This design was run with a modified .lib file in place of the original IHP SG13G2 PDK's. Gate delays, capacitances and power were changed (see the excerpt below), so these are not the results of the original IHP SG13G2. The PDK's .lef, .gds and wire RC files are unchanged.

**src/rtl/ic_tester_pkg.sv**
```systemverilog
// Shared definitions for the logic-IC tester: gate-type encodings, sequencer states, vector count.
// Optional build macro used by the sequencer: EARLY_ABORT_EN.
package ic_tester_pkg;

    localparam logic [2:0] GT_AND  = 3'd0;
    localparam logic [2:0] GT_OR   = 3'd1;
    localparam logic [2:0] GT_NAND = 3'd2;
    localparam logic [2:0] GT_NOR  = 3'd3;
    localparam logic [2:0] GT_XOR  = 3'd4;
    localparam logic [2:0] GT_XNOR = 3'd5;

    localparam int NUM_VECTORS = 4;

    typedef enum logic [2:0] {
        S_IDLE,
        S_APPLY,
        S_SETTLE,
        S_SAMPLE,
        S_NEXT,
        S_DONE
    } state_t;

    function automatic logic type_valid(input logic [2:0] t);
        return t <= GT_XNOR;
    endfunction

endpackage

```
**src/rtl/gate_model.sv**
```systemverilog
// Combinational reference model of one 2-input gate; invalid types yield 0.
module gate_model
    import ic_tester_pkg::*;
(
    input  logic [2:0] gate_type,
    input  logic       a,
    input  logic       b,
    output logic       y
);

    always_comb begin
        // NOTE: default assigned first so no path through the case can infer a latch.
        y = 1'b0;
        case (gate_type)
            GT_AND:  y = a & b;
            GT_OR:   y = a | b;
            GT_NAND: y = ~(a & b);
            GT_NOR:  y = ~(a | b);
            GT_XOR:  y = a ^ b;
            GT_XNOR: y = ~(a ^ b);
            default: y = 1'b0;
        endcase
    end

endmodule

```
**src/rtl/ic_test_sequencer.sv**
```systemverilog
// Walks each gate channel through the 2-bit truth table and grades it against gate_model.
// Define EARLY_ABORT_EN to stop testing a gate at its first mismatching vector.
module ic_test_sequencer
    import ic_tester_pkg::*;
#(
    parameter int NUM_GATES     = 6,
    parameter int SETTLE_CYCLES = 4,
    parameter int CNT_W         = 4
) (
    input  logic                 clk,
    input  logic                 reset,
    input  logic                 start,
    input  logic                 icg,
    input  logic [2:0]           gate_type,
    input  logic [NUM_GATES-1:0] dut_y,
    output logic [NUM_GATES-1:0] stim_a,
    output logic [NUM_GATES-1:0] stim_b,
    output logic                 busy,
    output logic                 done,
    output logic                 abort,
    output logic [NUM_GATES-1:0] pass,
    output logic [NUM_GATES-1:0] fail,
    output logic [2*CNT_W-1:0]   COUNT
);

    localparam int GATE_W = 4;
    localparam int SC_W   = $clog2(SETTLE_CYCLES + 1);
    localparam logic [SC_W-1:0]   SETTLE_LOAD = SC_W'(SETTLE_CYCLES - 1);
    localparam logic [GATE_W-1:0] LAST_GATE   = GATE_W'(NUM_GATES - 1);
    localparam logic [1:0]        LAST_VEC    = 2'(NUM_VECTORS - 1);

    state_t               state, next_state;
    logic [GATE_W-1:0]    gate;
    logic [1:0]           vec;
    logic [SC_W-1:0]      settle_cnt;
    logic                 gate_err;
    logic [2:0]           type_q;
    logic [CNT_W-1:0]     pass_cnt, fail_cnt;
    logic                 abort_q;

    logic [NUM_GATES-1:0] sel;
    logic                 drive;
    logic                 expected;
    logic                 mismatch;
    logic                 lost_icg;

    gate_model u_model (
        .gate_type (type_q),
        .a         (vec[1]),
        .b         (vec[0]),
        .y         (expected)
    );

    always_comb begin
        sel = '0;
        for (int i = 0; i < NUM_GATES; i++) begin
            sel[i] = (gate == GATE_W'(i));
        end
    end

    // Stimulus drops the instant icg falls, without waiting for the state to change.
    assign drive    = icg && (state == S_APPLY || state == S_SETTLE || state == S_SAMPLE);
    assign stim_a   = (drive && vec[1]) ? sel : '0;
    assign stim_b   = (drive && vec[0]) ? sel : '0;
    assign mismatch = (|(dut_y & sel)) != expected;
    assign lost_icg = (state != S_IDLE) && !icg;

    assign busy  = (state != S_IDLE);
    assign done  = (state == S_DONE) && icg;
    assign abort = abort_q;
    assign COUNT = {fail_cnt, pass_cnt};

    always_ff @(posedge clk or posedge reset) begin
        if (reset) state <= S_IDLE;
        else       state <= next_state;
    end

    always_comb begin
        next_state = state;
        case (state)
            S_IDLE:   if (start && icg && type_valid(gate_type)) next_state = S_APPLY;
            S_APPLY:  next_state = S_SETTLE;
            S_SETTLE: if (settle_cnt == '0) next_state = S_SAMPLE;
            S_SAMPLE: begin
`ifdef EARLY_ABORT_EN
                if (mismatch)             next_state = S_NEXT;
                else if (vec != LAST_VEC) next_state = S_APPLY;
                else                      next_state = S_NEXT;
`else
                if (vec != LAST_VEC) next_state = S_APPLY;
                else                 next_state = S_NEXT;
`endif
            end
            S_NEXT:   next_state = (gate == LAST_GATE) ? S_DONE : S_APPLY;
            S_DONE:   next_state = S_IDLE;
            default:  next_state = S_IDLE;
        endcase
        if (lost_icg) next_state = S_IDLE;
    end

    always_ff @(posedge clk or posedge reset) begin
        if (reset) begin
            gate       <= '0;
            vec        <= '0;
            settle_cnt <= '0;
            gate_err   <= 1'b0;
            type_q     <= GT_AND;
            pass       <= '0;
            fail       <= '0;
            pass_cnt   <= '0;
            fail_cnt   <= '0;
            abort_q    <= 1'b0;
        end else begin
            // NOTE: non-blocking so every register samples pre-edge values, matching the flops.
            abort_q <= 1'b0;
            if (lost_icg) begin
                abort_q <= 1'b1;
            end else begin
                case (state)
                    S_IDLE: begin
                        if (next_state == S_APPLY) begin
                            gate     <= '0;
                            vec      <= '0;
                            gate_err <= 1'b0;
                            type_q   <= gate_type;
                            pass     <= '0;
                            fail     <= '0;
                            pass_cnt <= '0;
                            fail_cnt <= '0;
                        end
                    end
                    S_APPLY:  settle_cnt <= SETTLE_LOAD;
                    S_SETTLE: if (settle_cnt != '0) settle_cnt <= settle_cnt - 1'b1;
                    S_SAMPLE: begin
                        gate_err <= gate_err | mismatch;
                        if (next_state == S_APPLY) vec <= vec + 1'b1;
                    end
                    S_NEXT: begin
                        if (gate_err) begin
                            fail     <= fail | sel;
                            fail_cnt <= fail_cnt + 1'b1;
                        end else begin
                            pass     <= pass | sel;
                            pass_cnt <= pass_cnt + 1'b1;
                        end
                        gate_err <= 1'b0;
                        vec      <= '0;
                        if (gate != LAST_GATE) gate <= gate + 1'b1;
                    end
                    default: ;
                endcase
            end
        end
    end

endmodule

```
**config.mk**
```make
export PLATFORM = ihp-sg13g2
export DESIGN_NAME = ic_test_sequencer
export DESIGN_NICKNAME = d
export VERILOG_FILES = /design/src/rtl/ic_tester_pkg.sv /design/src/rtl/gate_model.sv /design/src/rtl/ic_test_sequencer.sv
export SDC_FILE = /design/constraint.sdc
export NUM_CORES = 1
export LEC_CHECK = 0
export ABC_AREA = 1
export BUFFER_PORTS_ARGS = -buffer_cell sg13g2_buf_2
export CAP_MARGIN = 20
export CORE_MARGIN = 35
export CORE_UTILIZATION = 40
export DETAILED_ROUTE_END_ITERATION = 12
export LIB_FILES = /design/modified/sg13g2_stdcell_typ_1p20V_25C.lib
export PLACE_DENSITY = 0.73
export SKIP_CTS_REPAIR_TIMING = 1
export SKIP_LAST_GASP = 1
export SLEW_MARGIN = 20
export SYNTH_ARGS = -nofsm -noshare
export SYNTH_HDL_FRONTEND = slang
export SYNTH_HIERARCHICAL = 1
export SYNTH_SLANG_ARGS = --single-unit
export TNS_END_PERCENT = 30
```
**constraint.sdc**
```tcl
create_clock -name clk -period 1.4 [get_ports clk]
set_input_delay 0.28 -clock clk [delete_from_list [all_inputs] [get_ports clk]]
set_output_delay 0.28 -clock clk [all_outputs]
set_load 0.02 [all_outputs]
```
**ihp-sg13g2_excerpts/config.mk**
```make
# Excerpt of ihp-sg13g2/config.mk
# The design's config.mk overrides what is set with ?=.
export DONT_USE_CELLS += \
sg13g2_lgcp_1 \
sg13g2_sighold \
sg13g2_slgcp_1 \
sg13g2_dfrbp_2
export IO_PLACER_V ?= Metal2
export IO_PLACER_H ?= Metal3
export MIN_ROUTING_LAYER    ?= Metal2
export MAX_ROUTING_LAYER    ?= Metal5
```
**ihp-sg13g2_excerpts/tech.lef**
```lef
# Excerpt of ihp-sg13g2/lef/sg13g2_tech.lef
LAYER Metal1
  TYPE ROUTING ;
  DIRECTION HORIZONTAL ;
  PITCH 0.42 ;
  WIDTH 0.16 ;
END Metal1
LAYER Metal2
  TYPE ROUTING ;
  DIRECTION VERTICAL ;
  PITCH 0.48 ;
  WIDTH 0.20 ;
END Metal2
LAYER Metal3
  TYPE ROUTING ;
  DIRECTION HORIZONTAL ;
  PITCH 0.42 ;
  WIDTH 0.20 ;
END Metal3
LAYER Metal4
  TYPE ROUTING ;
  DIRECTION VERTICAL ;
  PITCH 0.48 ;
  WIDTH 0.20 ;
END Metal4
LAYER Metal5
  TYPE ROUTING ;
  DIRECTION HORIZONTAL ;
  PITCH 0.42 ;
  WIDTH 0.20 ;
END Metal5
# Excerpt of ihp-sg13g2/lef/sg13g2_stdcell.lef
SITE CoreSite
  CLASS CORE ;
  SIZE 0.48 BY 3.78 ;
END CoreSite
```
**ihp-sg13g2_excerpts/setRC.tcl**
```tcl
# Excerpt of ihp-sg13g2/setRC.tcl
# Resistance in kohm and capacitance in pF, per um of wire. Final timing uses extracted values instead.
set_layer_rc -layer Metal2 -resistance 2.53519E-03 -capacitance 1.69121E-04
set_layer_rc -layer Metal3 -resistance 1.54329E-03 -capacitance 1.82832E-04
set_layer_rc -layer Metal4 -resistance 6.31424E-04 -capacitance 1.66454E-04
set_layer_rc -layer Metal5 -resistance 6.84051E-04 -capacitance 8.57431E-05
set_wire_rc -signal -resistance 2.07259E-03 -capacitance 1.73072E-04
set_wire_rc -clock -resistance 2.48603E-03 -capacitance 1.44812E-04
```
**ihp-sg13g2_excerpts/modified/cells.lib**
```liberty
/* Modified .lib (not the original IHP SG13G2 values) */
/* An excerpt, not the whole library; the values are the modified ones that the flow read. Cells:
   for some kinds of gate, the type with the most instances after synthesis of the first run. Some
   cells of the worst setup path after layout of the first run are included. Some of that path's
   arcs have their delay table, with only the index points near the path's slews and loads. Further
   tables are examples, with their first few index points only. Other cells, attributes and tables
   are omitted. */
/* /design/modified/sg13g2_stdcell_typ_1p20V_25C.lib (modified) */
library (sg13g2_stdcell_typ_1p20V_25C) {
  delay_model : table_lookup;
  capacitive_load_unit (1,pf);
  leakage_power_unit : "1pW";
  time_unit : "1ns";
  voltage_unit : "1V";
  nom_voltage : 1.2;
  power_lut_template (POWER_7x7ds1) {
    variable_1 : input_transition_time;
    variable_2 : total_output_net_capacitance;
  }
  lu_table_template (TIMING_DELAY_7x7ds1) {
    variable_1 : input_net_transition;
    variable_2 : total_output_net_capacitance;
  }
  power_lut_template (passive_POWER_7x1ds1) {
    variable_1 : input_transition_time;
  }
  cell (sg13g2_a21oi_1) {
    area : 9.072;
    cell_leakage_power : 66.3967;
    pin (Y) {
      direction : "output";
      function : "!((A1*A2)+B1)";
      max_capacitance : 0.3;
      timing () {
        related_pin : "A1";
        timing_sense : negative_unate;
        timing_type : combinational;
        cell_rise (TIMING_DELAY_7x7ds1) {
          index_1 ("0.0186, 0.0966");
          index_2 ("0.001, 0.0234, 0.039");
          values ( \
            "0.0511321, 0.194786, 0.292922", \
            "0.0791861, 0.230167, 0.328765" \
          );
        }
      }
    }
    pin (A1) {
      direction : "input";
      capacitance : 0.00277281;
    }
    pin (A2) {
      direction : "input";
      capacitance : 0.00280553;
    }
    pin (B1) {
      direction : "input";
      capacitance : 0.00264803;
    }
  }
  cell (sg13g2_buf_1) {
    area : 7.2576;
    pin (X) {
      direction : "output";
      function : "A";
      max_capacitance : 0.3;
      timing () {
        related_pin : "A";
        timing_sense : positive_unate;
        timing_type : combinational;
        cell_fall (TIMING_DELAY_7x7ds1) {
          index_1 ("0.0186, 0.0966, 0.174");
          index_2 ("0.001, 0.0234");
          values ( \
            "0.0516443, 0.105733", \
            "0.0837717, 0.139293", \
            "0.103313, 0.160195" \
          );
        }
      }
    }
    pin (A) {
      direction : "input";
      capacitance : 0.00174281;
    }
  }
  cell (sg13g2_buf_8) {
    area : 23.5872;
    cell_leakage_power : 311.711;
    pin (X) {
      direction : "output";
      function : "A";
      max_capacitance : 2.4;
    }
    pin (A) {
      direction : "input";
      capacitance : 0.00659565;
    }
  }
  cell (sg13g2_dfrbpq_1) {
    area : 48.9888;
    cell_leakage_power : 270.573;
    pin (Q) {
      direction : "output";
      function : "IQ";
      max_capacitance : 0.3;
    }
    pin (CLK) {
      direction : "input";
      capacitance : 0.00204956;
      internal_power () {
        rise_power (passive_POWER_7x1ds1) {
          index_1 ("0.0186, 0.0966");
          values ( \
            "0.0121515, 0.0117266" \
          );
        }
      }
    }
    pin (D) {
      direction : "input";
      capacitance : 0.00105052;
    }
    pin (RESET_B) {
      direction : "input";
      capacitance : 0.00376413;
    }
    ff (IQ,IQN) {
      clear : "RESET_B'";
      clocked_on : "CLK";
      next_state : "D";
    }
  }
  cell (sg13g2_dfrbpq_2) {
    area : 50.8032;
    pin (Q) {
      direction : "output";
      function : "IQ";
      max_capacitance : 0.6;
      timing () {
        related_pin : "CLK";
        timing_sense : non_unate;
        timing_type : rising_edge;
        cell_fall (TIMING_DELAY_7x7ds1) {
          index_1 ("0.0186, 0.0966");
          index_2 ("0.001, 0.0468");
          values ( \
            "0.230178, 0.316253", \
            "0.282035, 0.36801" \
          );
        }
      }
    }
    pin (CLK) {
      direction : "input";
      capacitance : 0.0020565;
    }
    pin (D) {
      direction : "input";
      capacitance : 0.00105323;
    }
    pin (RESET_B) {
      direction : "input";
      capacitance : 0.00379673;
    }
    ff (IQ,IQN) {
      clear : "RESET_B'";
      clocked_on : "CLK";
      next_state : "D";
    }
  }
  cell (sg13g2_inv_1) {
    area : 5.4432;
    cell_leakage_power : 34.0217;
    pin (Y) {
      direction : "output";
      function : "!(A)";
      max_capacitance : 0.3;
      internal_power () {
        related_pin : "A";
        rise_power (POWER_7x7ds1) {
          index_1 ("0.0186, 0.0966");
          index_2 ("0.001, 0.0234");
          values ( \
            "0.00156392, 0.00201111", \
            "0.00156346, 0.00176218" \
          );
        }
      }
    }
    pin (A) {
      direction : "input";
      capacitance : 0.00189252;
    }
  }
  cell (sg13g2_inv_4) {
    area : 10.8864;
    pin (Y) {
      direction : "output";
      function : "!(A)";
      max_capacitance : 1.2;
      timing () {
        related_pin : "A";
        timing_sense : negative_unate;
        timing_type : combinational;
        cell_fall (TIMING_DELAY_7x7ds1) {
          index_1 ("0.0186, 0.0966");
          index_2 ("0.001, 0.0936, 0.156");
          values ( \
            "0.0269992, 0.11971, 0.177525", \
            "0.0530873, 0.195344, 0.25824" \
          );
        }
      }
    }
    pin (A) {
      direction : "input";
      capacitance : 0.00740593;
    }
  }
  cell (sg13g2_mux2_2) {
    area : 19.9584;
    cell_leakage_power : 235.062;
    pin (X) {
      direction : "output";
      function : "(!S*A0)+(S*A1)";
      max_capacitance : 0.6;
      timing () {
        related_pin : "A0";
        timing_sense : positive_unate;
        timing_type : combinational;
        cell_rise (TIMING_DELAY_7x7ds1) {
          index_1 ("0.0186, 0.0966");
          index_2 ("0.001, 0.0468, 0.078");
          values ( \
            "0.15482, 0.288551, 0.364595", \
            "0.219625, 0.354126, 0.430045" \
          );
        }
      }
    }
    pin (A0) {
      direction : "input";
      capacitance : 0.00235627;
    }
    pin (A1) {
      direction : "input";
      capacitance : 0.00244398;
    }
    pin (S) {
      direction : "input";
      capacitance : 0.00428585;
    }
  }
  cell (sg13g2_nand2_1) {
    area : 7.2576;
    cell_leakage_power : 42.2477;
    pin (Y) {
      direction : "output";
      function : "!(A*B)";
      max_capacitance : 0.3;
      timing () {
        related_pin : "A";
        timing_sense : negative_unate;
        timing_type : combinational;
        cell_rise (TIMING_DELAY_7x7ds1) {
          index_1 ("0.0186, 0.0966, 0.174");
          index_2 ("0.001, 0.0234");
          values ( \
            "0.0418011, 0.159823", \
            "0.0804183, 0.238304", \
            "0.0996899, 0.300487" \
          );
        }
      }
    }
    pin (A) {
      direction : "input";
      capacitance : 0.0024819;
    }
    pin (B) {
      direction : "input";
      capacitance : 0.00256118;
    }
  }
  cell (sg13g2_nor2_1) {
    area : 7.2576;
    cell_leakage_power : 38.1448;
    pin (Y) {
      direction : "output";
      function : "!(A+B)";
      max_capacitance : 0.3;
      internal_power () {
        related_pin : "B";
        rise_power (POWER_7x7ds1) {
          index_1 ("0.0186, 0.0966");
          index_2 ("0.001, 0.0234, 0.039");
          values ( \
            "0.00135263, 0.00160562, 0.00160714", \
            "0.00130212, 0.00145224, 0.00147375" \
          );
        }
      }
    }
    pin (A) {
      direction : "input";
      capacitance : 0.00234132;
    }
    pin (B) {
      direction : "input";
      capacitance : 0.00224768;
    }
  }
  cell (sg13g2_nor2b_1) {
    area : 9.072;
    pin (Y) {
      direction : "output";
      function : "!(A+!B_N)";
      max_capacitance : 0.3;
      timing () {
        related_pin : "A";
        timing_sense : negative_unate;
        timing_type : combinational;
        cell_fall (TIMING_DELAY_7x7ds1) {
          index_1 ("0.0186, 0.0966, 0.174, 0.3294");
          index_2 ("0.001, 0.0234");
          values ( \
            "0.0240514, 0.0810838", \
            "0.0473871, 0.131767", \
            "0.0599294, 0.169565", \
            "0.0756352, 0.226104" \
          );
        }
      }
    }
    pin (A) {
      direction : "input";
      capacitance : 0.00225108;
    }
    pin (B_N) {
      direction : "input";
      capacitance : 0.00174477;
    }
  }
  cell (sg13g2_o21ai_1) {
    area : 9.072;
    cell_leakage_power : 60.7872;
    pin (Y) {
      direction : "output";
      function : "!((A1+A2)*B1)";
      max_capacitance : 0.3;
      timing () {
        related_pin : "A2";
        timing_sense : negative_unate;
        timing_type : combinational;
        cell_fall (TIMING_DELAY_7x7ds1) {
          index_1 ("0.0966, 0.174, 0.3294");
          index_2 ("0.001, 0.0234");
          values ( \
            "0.0738274, 0.199114", \
            "0.0888201, 0.233229", \
            "0.106556, 0.288167" \
          );
        }
      }
    }
    pin (A1) {
      direction : "input";
      capacitance : 0.00259609;
    }
    pin (A2) {
      direction : "input";
      capacitance : 0.00257226;
    }
    pin (B1) {
      direction : "input";
      capacitance : 0.00247142;
    }
  }
  cell (sg13g2_xnor2_1) {
    area : 14.5152;
    cell_leakage_power : 126.599;
    pin (Y) {
      direction : "output";
      function : "!(A^B)";
      max_capacitance : 0.3;
      timing () {
        related_pin : "A";
        timing_sense : non_unate;
        timing_type : combinational;
        cell_rise (TIMING_DELAY_7x7ds1) {
          index_1 ("0.0186, 0.0966, 0.174");
          index_2 ("0.001, 0.0234");
          values ( \
            "0.0533082, 0.182687", \
            "0.080299, 0.214211", \
            "0.0970663, 0.24144" \
          );
        }
      }
    }
    pin (A) {
      direction : "input";
      capacitance : 0.0037666;
    }
    pin (B) {
      direction : "input";
      capacitance : 0.00340917;
    }
  }
}
```
The following results are with the modified .lib, not the original.
-- Use of the excerpt's cells after synthesis of the first run
- instances and area (library cell ; count ; area (sq um)):
    inv_1 ; 61 ; 332.0
    nor2_1 ; 58 ; 420.9
    dfrbpq_1 ; 37 ; 1812.6
    a21oi_1 ; 36 ; 326.6
    nand2_1 ; 25 ; 181.4
    o21ai_1 ; 23 ; 208.7
    nor2b_1 ; 9 ; 81.6
    inv_4 ; 3 ; 32.7
    buf_8 ; 2 ; 47.2
    mux2_2 ; 1 ; 20.0
    xnor2_1 ; 1 ; 14.5
    buf_1 ; 1 ; 7.3
    types not in the excerpt (9) ; 47 ; 482.6
    all cells ; 304 ; 3968.1

-- Slew, load and delay along the final worst setup path of the first run
With extracted wires. A load is pins plus wire; the timer also models wire resistance, so a delay can differ from the table's value at that load.
- path kind: reg-to-reg
- launch clock arrival: 0.2046 ns
- arcs (library cell ; pins ; edges ; wire delay to the input (ns) ; input slew (ns) ; load capacitance (pF) ; cell delay (ns)):
    dfrbpq_2 ; CLK->Q ; rise->fall ; 0.0000 ; 0.0372 ; 0.0196 ; 0.2773
    nor2_2 ; B->Y ; fall->rise ; 0.0004 ; 0.0589 ; 0.0124 ; 0.0877
    inv_4 ; A->Y ; rise->fall ; 0.0001 ; 0.0790 ; 0.0174 ; 0.0704
    buf_1 ; A->X ; fall->fall ; 0.0001 ; 0.0472 ; 0.0102 ; 0.0857
    nor3_2 ; C->Y ; fall->rise ; 0.0002 ; 0.0400 ; 0.0145 ; 0.1258
    buf_8 ; A->X ; rise->rise ; 0.0002 ; 0.1370 ; 0.0113 ; 0.1084
    buf_1 ; A->X ; rise->rise ; 0.0001 ; 0.0246 ; 0.0260 ; 0.1223
    o21ai_1 ; A2->Y ; rise->fall ; 0.0005 ; 0.1097 ; 0.0058 ; 0.1036
    nor3_1 ; A->Y ; fall->rise ; 0.0001 ; 0.0736 ; 0.0084 ; 0.1766
    nor2b_1 ; A->Y ; rise->fall ; 0.0001 ; 0.1550 ; 0.0045 ; 0.0731
    nor2b_1 ; A->Y ; fall->rise ; 0.0000 ; 0.0493 ; 0.0015 ; 0.0523
- arrival time: 1.4897 ns
- data required time: 1.4428 ns
- slack: -0.0469 ns

The following results are with the modified .lib, not the original.
==> run summary, run 1 <==
Starting Density: 42.3%
Final worst slack: -0.0469 ns
Crit path largest cell delay: 0.28 ns
Reg2Reg Launch Point: state[1]
Worst setup SP type: flip-flop
Die area: 0.0288 mm^2
Drt total wl: 9420 um
Crit path cell chain: nor2_2 -> inv_4 -> buf_1 -> nor3_2 -> buf_8 -> buf_1 -> o21ai_1 -> nor3_1 -> nor2b_1 -> nor2b_1
HP Class: in2reg
Slew Limit Fails: 0
Final #Nets: 429
Clock transition at path regs: 0.04 ns
Post-route minimum period: 1.45 ns
Tcrit/Tclk final: 103%
Clk buf depth: 2
Syn avg cell area: 13.1 um^2
Io pins: 48
Leakage power: 0.145 uW
Max-fanout violation count: 0
CP max-delay cell: dfrbpq_2
FF+latch count, synth: 37
Failing checks: negative setup slack
Most frequent cells in the layout: 50 x buf_2, 49 x inv_1, 40 x buf_1
FILL cells: 537
Clk root buf: buf_4
Drt pass-1 iters: 4
Die W: 170 um
Power per cell area: 644 mW/mm^2
Share of layout cells above drive strength 1: 36.9%
Die Ht: 170 um
Util after Layout: 57.0%
Count of maximum capacitance violations: 0
Row cnt: 25
Synth warn: 4
Worst-skew pair later-pin latency: 0.21 ns
RSZ-0062 raised after global routing: yes
Initial antenna violation count: 0
Required @ worst endpoint: 1.44 ns
Crit. End Element: flip-flop
Data arrival time of the worst path: 1.49 ns
Fmax achieved: 0.691 GHz
Final Hold Viols: 0
DR vias: 2262
Placer Congestion: 0.497
CTS tree: built
Post-DP HPWL: 7190 um
Iter 0 DRT Violations: 131
Syn nets: 317
Status: finished, violations left
Num tapcells: 0
ANT cells: 0
CTS Buf Count: 9
IO buf count: 47
Core area: 0.00939 mm^2
First-pass GRT wire length: 13100 um
Slew margin rel.: 91.3%
Tot Pwr: 3440 uW
H-Tree Depth: 3
Clk sinks: 37
Antenna viol nets, final: 0
Distinct cells, synth: 21
Critical path peak fanout: 6
Gate Count Post-Synth: 304
Post-placement cell area: 0.00469 mm^2
Seq/Total Area, Yosys: 45.7%
Area Growth Syn to Fin: 34.8%
Wirelength per Cell: 22.6 um
Hold wc startpoint: icg
Vias in the first global route: 2087
Placed instance count: 394
Final setup viols: 23
Residual DRC: 0
CP startpoint: state[1]
Crit Path Category: reg2reg
Commonest non-fill, non-tap cell in the layout: buf_2
Non-filler cells, final: 417
Worst Max-Slew Pin Slew: 0.217 ns
Grt total ovfl: 0
Final Cell Area: 0.00535 mm^2
Post-Syn Area: 0.00397 mm^2
Drt via density: 5.42
Worst VDD drop: 6.04 mV
Pin count of the biggest net entering global routing: 9
Clock Skew: 0.00531 ns
All-Layer GR Usage: 4.04%
-- routing by layer --
layer	vias up	track usage, %	routed length, um
Metal1	1201	-	-
Metal2	1004	10.9	5480
Metal3	57	5.84	3650
Metal4	0	0	289
Metal5	-	0	0
-- layout make-up --
| class | count | area, um^2 | area share (%) |
|---|---|---|---|
| clock buffer | 12 | 158 | 2.95 |
| timing repair buffer | 104 | 1110 | 20.7 |
| sequential | 37 | 1830 | 34.2 |
| inverter | 69 | 434 | 8.11 |
| multi-input combinational | 195 | 1820 | 34.1 |
-- worst paths after layout --
kind / endpoint / slack [ns] / cells after the start
setup / recovery: gate_err / -0.05 / 10
hold / removal: abort / 0.31 / 3
setup reg to reg: gate_err / -0.05 / 10
hold reg to reg: settle_cnt[2] / 0.39 / 1
max in group asynchronous: gate_err / 0.67 / 4
min in group asynchronous: vec[0] / 0.53 / 3
-- cells by family after synthesis --
family	share of synthesized area, %
AND/OR/NAND/NOR	26.7
XOR/XNOR	0.366
multiplexers	0.503
buffers and inverters	11.5
AO/OA/AOI/OAI	15.3
flip-flops	45.7
-- where the power goes --
group	internal, uW	total, uW	switching [uW]
sequential	1970	2100	132
clock	174	380	206
combinational	338	959	621
total	2480	3440	959
-- cell usage after synthesis, drive strengths merged --
cell / instances / area [um^2]
nand2: 25 / 181
o21ai: 23 / 209
xnor2: 1 / 14.5
nor3: 19 / 180
buf: 3 / 54.4
a21oi: 41 / 399
dfrbpq: 37 / 1810
mux2: 1 / 20.0
nand3: 2 / 18.1
nor2b: 9 / 81.6
inv: 69 / 401
nor4: 1 / 10.9
nor2: 71 / 562
nand2b: 2 / 23.6
-- state kept, by name, indices dropped and copies added (netlist names) --
signal / flops
state: 3
fail: 6
settle_cnt: 3
pass_cnt: 4
fail_cnt: 4
vec: 2
abort: 1
gate_err: 1
pass: 6
gate: 4
type_q: 3
-- stage by stage --
stage          TNS [ns]  hold slack, ns  setup WS, ns
6_report         -0.462           0.307       -0.0469
5_1_grt           -3.53           0.291        -0.121
4_1_cts           -1.89           0.298        -0.177
3_5_place_dp     -0.299           0.358       -0.0983
3_3_place_gp    -0.0139           0.350      -0.00509
2_1_floorplan         0           0.336        0.0328
-- critical path, delay by kind of cell (launching register included) --
family | cells | cell delay (ns)
buf+inv | 4 | 0.39
flops | 1 | 0.28
simple gates | 5 | 0.52
compound gates | 1 | 0.10
(Power assumes the default switching activity.)
==> run 2: changes to the inputs <==
- CORE_MARGIN: 35 -> default
- PLACE_DENSITY: 0.73 -> default
The following results are with the modified .lib, not the original.
==> run summary, run 2 (synthesis gave the netlist of run 1 again) <==
Post-placement cell area: 0.00470 mm^2 (+0.35%)
Wirelength per Cell: 19.9 um (-12%)
Most frequent cells in the layout: 55 x buf_2, 55 x buf_1, 51 x inv_1
IO buf count: 47 (unchanged)
Core area: 0.00934 mm^2 (-0.48%)
HP Class: in2reg
Switching pwr: 936 uW (-2.4%)
Area Growth Syn to Fin: 34.3%
Leakage power: 0.143 uW (-1.3%)
Crit path cell chain: nor2_2 -> buf_2 -> nand3_1 -> buf_1 -> buf_1 -> nor2_2 -> buf_2
Hold depth: 3 (unchanged)
Clk sinks: 37 (unchanged)
ANT cells: 0 (unchanged)
Io pins: 48 (unchanged)
Power per cell area: 640 mW/mm^2 (-0.62%)
Row cnt: 25 (unchanged)
Antenna viol nets, final: 0 (unchanged)
Residual DRC: 0 (unchanged)
Tot Pwr: 3410 uW (-0.96%)
Post-DP HPWL: 6380 um (-11%)
Die W: 135 um (-21%)
Slew margin rel.: 92.1% (+0.79 points)
Worst setup SP type: flip-flop
RSZ-0062 raised after global routing: yes
Final worst slack: -0.0679 ns (-0.0210 ns)
Initial antenna violation count: 0 (unchanged)
Failing checks: negative setup slack
Final Cell Area: 0.00533 mm^2 (-0.34%)
Slew Limit Fails: 0 (unchanged)
Max-fanout violation count: 0 (unchanged)
First-pass GRT wire length: 13100 um (about the same)
FF+latch area: 0.00183 mm^2 (about the same)
Top Registers: fail x6, pass x6
Util after Layout: 57.0% (+0.082 points)
CTS tree: built
Metal2 Routed Length: 5020 um (-8.4%)
Worst Max-Slew Pin Slew: 0.198 ns (-0.0197 ns)
Fmax achieved: 0.681 GHz (-1.4%)
Reg2Reg Launch Point: state[0]
CP max-delay cell: dfrbpq_2
Multi-input gate area in the final layout: 0.00181 mm^2 (-0.60%)
CTS Buf Count: 9 (unchanged)
Critical path peak fanout: 3 (-3)
Net Sw Frac: 27.5% (-0.40 points)
Clock power share: 11.0% (about the same)
R2R depth: 10 (unchanged)
Sequential power share: 61.7% (+0.6 points)
Worst-skew pair later-pin latency: 0.20 ns (about the same)
Final setup viols: 12 (-48%)
Pin count of the biggest net entering global routing: 9 (unchanged)
Grt total ovfl: 0 (unchanged)
Drt total wl: 8550 um (-9.2%)
Clock transition at path regs: 0.04 ns (about the same)
All-Layer GR Usage: 6.35% (+2.3 points)
Drt pass-1 iters: 4 (unchanged)
Num tapcells: 0 (unchanged)
Worst VDD drop: 5.57 mV (-7.8%)
Die Ht: 135 um (-21%)
FILL cells: 540 (+0.56%)
Worst reg2reg setup slack: 0.01 ns (+0.06 ns)
Combinational power share: 27.3% (-0.6 points)
Post-route minimum period: 1.47 ns (+0.0210 ns)
Hold wc startpoint: icg
Count of maximum capacitance violations: 0 (unchanged)
Vias in the first global route: 2203 (+5.6%)
Non-filler cells, final: 430 (+3.1%)
Share of layout cells above drive strength 1: 34.2% (-2.7 points)
Required @ worst endpoint: 1.12 ns (-0.32 ns)
Data arrival time of the worst path: 1.19 ns (-0.30 ns)
Clk buf depth: 2 (unchanged)
Iter 0 DRT Violations: 136 (+3.8%)
Die area: 0.0181 mm^2 (-37%)
Tcrit/Tclk final: 105% (+1.5 points)
Status: finished, violations left
Hold slack: 0.310 ns (+0.00293 ns)
Hold Path Sink: abort
H-Tree Depth: 3 (unchanged)
Crit Path Category: reg2out
Clock Skew: 0.00462 ns (-0.000693 ns)
Placer Congestion: 0.462 (-7.1%)
Internal: 2470 uW (-0.41%)
Final #Nets: 442 (+3.0%)
DR WL Metal3: 3230 um (-12%)
Worst flop-to-flop path endpoint: fail_cnt[2]
Drt via density: 5.21 (-3.9%)
Starting Density: 42.5% (+0.21 points)
Wire length on Metal4: 307 um (+6.2%)
DR vias: 2242 (-0.88%)
Crit path largest cell delay: 0.28 ns (about the same)
Crit. End Element: primary output
Placed instance count: 396 (+0.51%)
Clk root buf: buf_4
Final Hold Viols: 0 (unchanged)
run 2: cell types whose count changed in the layout (fill, tap and decap cells not counted), sizes merged:
cell  delta
buf     +13
run 2: how the worst max path moves through the flow:
stage / startpoint / to / slack, ns / depth (start not counted)
6_report: gate[3] / stim_b[3] / -0.07 / 7
4_1_cts: state[0] / stim_b[5] / -0.19 / 9
3_5_place_dp: icg / vec[0] / -0.07 / 13
2_1_floorplan: state[1] / fail_cnt[2] / 0.03 / 8
3_3_place_gp: icg / vec[0] / -0.04 / 13
5_1_grt: gate[3] / stim_b[3] / -0.17 / 7
run 2: worst max-delay path: cells and delay by family, from the launching register on:
family / cells / cell delay, ns
and+or+nand+nor: 3 / 0.32
DFF: 1 / 0.28
buffers and inverters: 4 / 0.39
run 2: metrics by stage:
stage,worst slack [ns],setup TNS [ns]
3_3_place_gp,-0.0386,-0.0719
3_5_place_dp,-0.0729,-0.436
4_1_cts,-0.186,-1.98
5_1_grt,-0.168,-2.56
2_1_floorplan,0.0328,0
6_report,-0.0679,-0.306
run 2: metal layers:
layer	GRT usage, %	vias up	part of all wire [%]
Metal4	0	0	3.6
Metal2	17.0	968	59
Metal1	-	1223	-
Metal5	0	-	0
Metal3	9.31	51	38
run 2: final cells by class:
class                   count  area share [%]
clock buffers              12            2.96
inverters                  69            8.07
multi-input cells         195            34.0
flip-flops and latches     37            34.2
repair buffers            117            20.8
run 2: power by group through the flow:
| stage | clock network, uW | logic (uW) | registers (uW) |
|---|---|---|---|
| 5_1_grt | 425 | 1070 | 2130 |
| 4_1_cts | 388 | 845 | 2090 |
| 3_3_place_gp | 0 | 817 | 2100 |
| 2_1_floorplan | 0 | 497 | 2150 |
| 6_report | 376 | 931 | 2100 |
| 3_5_place_dp | 0 | 839 | 2100 |
==> run 3: changes to the inputs <==
- clock period: 1.4 -> 1.3 ns (I/O delays scaled with it)
The following results are with the modified .lib, not the original.
==> run summary, run 3 (synthesis gave the netlist of run 1 again) <==
Most frequent cells in the layout: 62 x buf_1, 56 x inv_1, 52 x buf_2
Die W: 135 um (unchanged)
Critical path peak fanout: 4 (+1)
Clk buf depth: 2 (unchanged)
Crit Path Category: reg2out
Crit path cell chain: nor2_2 -> inv_4 -> nand2_2 -> buf_2 -> nor2_2 -> inv_4 -> buf_8 -> nor2_2 -> buf_8
Antenna viol nets, final: 0 (unchanged)
Clk sinks: 37 (unchanged)
Num tapcells: 0 (unchanged)
Status: finished, violations left
First-pass GRT wire length: 13200 um (+0.21%)
Tcrit/Tclk final: 111%
Wire length on Metal4: 213 um (-31%)
Final worst slack: -0.144 ns (-0.0761 ns)
Starting Density: 42.5% (unchanged)
IO buf count: 47 (unchanged)
Data arrival time of the worst path: 1.18 ns (about the same)
Die area: 0.0181 mm^2 (unchanged)
HP Class: in2reg
Failing checks: negative setup slack
Worst slack at placement: -0.165 ns (-0.0924 ns)
Clk root buf: buf_4
Worst setup SP type: flip-flop
Count of maximum capacitance violations: 0 (unchanged)
Wirelength per Cell: 19.2 um (-3.4%)
Final Hold Viols: 0 (unchanged)
Required @ worst endpoint: 1.04 ns (-0.08 ns)
Clock Skew: 0.00665 ns (+0.00203 ns)
All-Layer GR Usage: 6.38% (+0.034 points)
DR vias: 2275 (+1.5%)
Leakage power: 0.142 uW (-0.71%)
Die Ht: 135 um (unchanged)
Pin count of the biggest net entering global routing: 9 (unchanged)
Final Cell Area: 0.00541 mm^2 (+1.4%)
Worst Max-Slew Pin Slew: 0.192 ns (-0.00590 ns)
Worst-skew pair later-pin latency: 0.21 ns (about the same)
RSZ-0062 raised after global routing: yes
FF+latch area: 0.00183 mm^2 (about the same)
Post-DP HPWL: 6490 um (+1.8%)
Commonest non-fill, non-tap cell in the layout: buf_1
FILL cells: 529 (-2.0%)
Drt pass-1 iters: 4 (unchanged)
CTS Buf Count: 9 (unchanged)
Crit. End Element: primary output
Fmax achieved: 0.693 GHz
H-Tree Depth: 3 (unchanged)
Hold slack: 0.289 ns (-0.0215 ns)
ANT cells: 0 (unchanged)
DR WL Metal3: 3390 um (+5.0%)
Power per cell area: 683 mW/mm^2 (+6.9%)
Drt total wl: 8400 um (-1.8%)
Crit path largest cell delay: 0.28 ns (about the same)
Cell mode on critical path: nor2_2
Util after Layout: 57.9% (+0.82 points)
Residual DRC: 0 (unchanged)
Drt via density: 5.21 (-0.15%)
Core area: 0.00934 mm^2 (unchanged)
CTS tree: built
Worst VDD drop: 6.15 mV (+10%)
Vias in the first global route: 2276 (+3.3%)
Clock transition at path regs: 0.04 ns (about the same)
Placer Congestion: 0.457 (-1.2%)
Io pins: 48 (unchanged)
CP max-delay cell: dfrbpq_2
Max-fanout violation count: 0 (unchanged)
Area Growth Syn to Fin: 36.3%
Metal2 Routed Length: 4800 um (-4.4%)
Slew margin rel.: 92.4% (+0.24 points)
Final #Nets: 449 (+1.6%)
Top Registers: fail x6, pass x6
Post-placement cell area: 0.00486 mm^2 (+3.3%)
Multi-input gate area in the final layout: 0.00180 mm^2 (-0.40%)
Row cnt: 25 (unchanged)
Final setup viols: 40 (+28)
Slew Limit Fails: 0 (unchanged)
Iter 0 DRT Violations: 87 (-36%)
Initial antenna violation count: 0 (unchanged)
Post-route minimum period: 1.44 ns
Share of layout cells above drive strength 1: 32.3% (-1.9 points)
Grt total ovfl: 0 (unchanged)
[run 3: changes by cell type in the layout (fill, tap and decap cells not counted)]
cell	delta
buf_1	+7
buf_2	-3
buf_8	+3
dfrbpq_1	-1
dfrbpq_2	+1
inv_1	+5
inv_2	-4
inv_4	-1
nor2_1	+2
nor2_2	-2
[run 3: final cells by class]
type	count	share of cell area [%]
multi-input cells	195	33.4
flip-flops and latches	37	33.8
inverters	69	7.72
clock buffers	12	2.92
repair buffers	124	22.2
[run 3: worst paths after layout]
path                            slack [ns]  cells after the start           from            end
worst max-delay path                 -0.14                      9       state[0]      stim_b[4]
worst min-delay path                  0.29                      3   gate_type[2]      type_q[2]
worst max register to register       -0.09                     10       state[0]        fail[1]
worst min register to register        0.37                      1  settle_cnt[2]  settle_cnt[2]
max in group asynchronous             0.61                      3          reset      type_q[0]
min in group asynchronous             0.42                      2          reset        pass[2]
[run 3: power by group]
group          total [uW]  switching, uW  internal (uW)
combinational        1030            656            371
sequential           2260            136           2120
clock                 412            225            187
[run 3: routing by layer]
layer	vias up	global-route usage [%]	part of all wire (%)
Metal1	1246	-	-
Metal2	1002	16.1	57
Metal3	27	10.1	40
Metal4	0	0	2.5
Metal5	-	0	0
[run 3: stage by stage]
stage | cells | total power [uW] | TNS, ns
2_1_floorplan | 304 | 2850 | -1.10
3_3_place_gp | 417 | 3200 | -1.57
3_5_place_dp | 417 | 3220 | -3.12
4_1_cts | 429 | 3640 | -4.52
5_1_grt | 437 | 3950 | -7.09
6_report | 437 | 3700 | -2.84
[run 3: worst max-delay path: cells and delay by family (launching register included)]
kind / cells / cell delay (ns)
buffers and inverters: 5 / 0.39
flip-flops: 1 / 0.28
AND/OR/NAND/NOR: 4 / 0.31
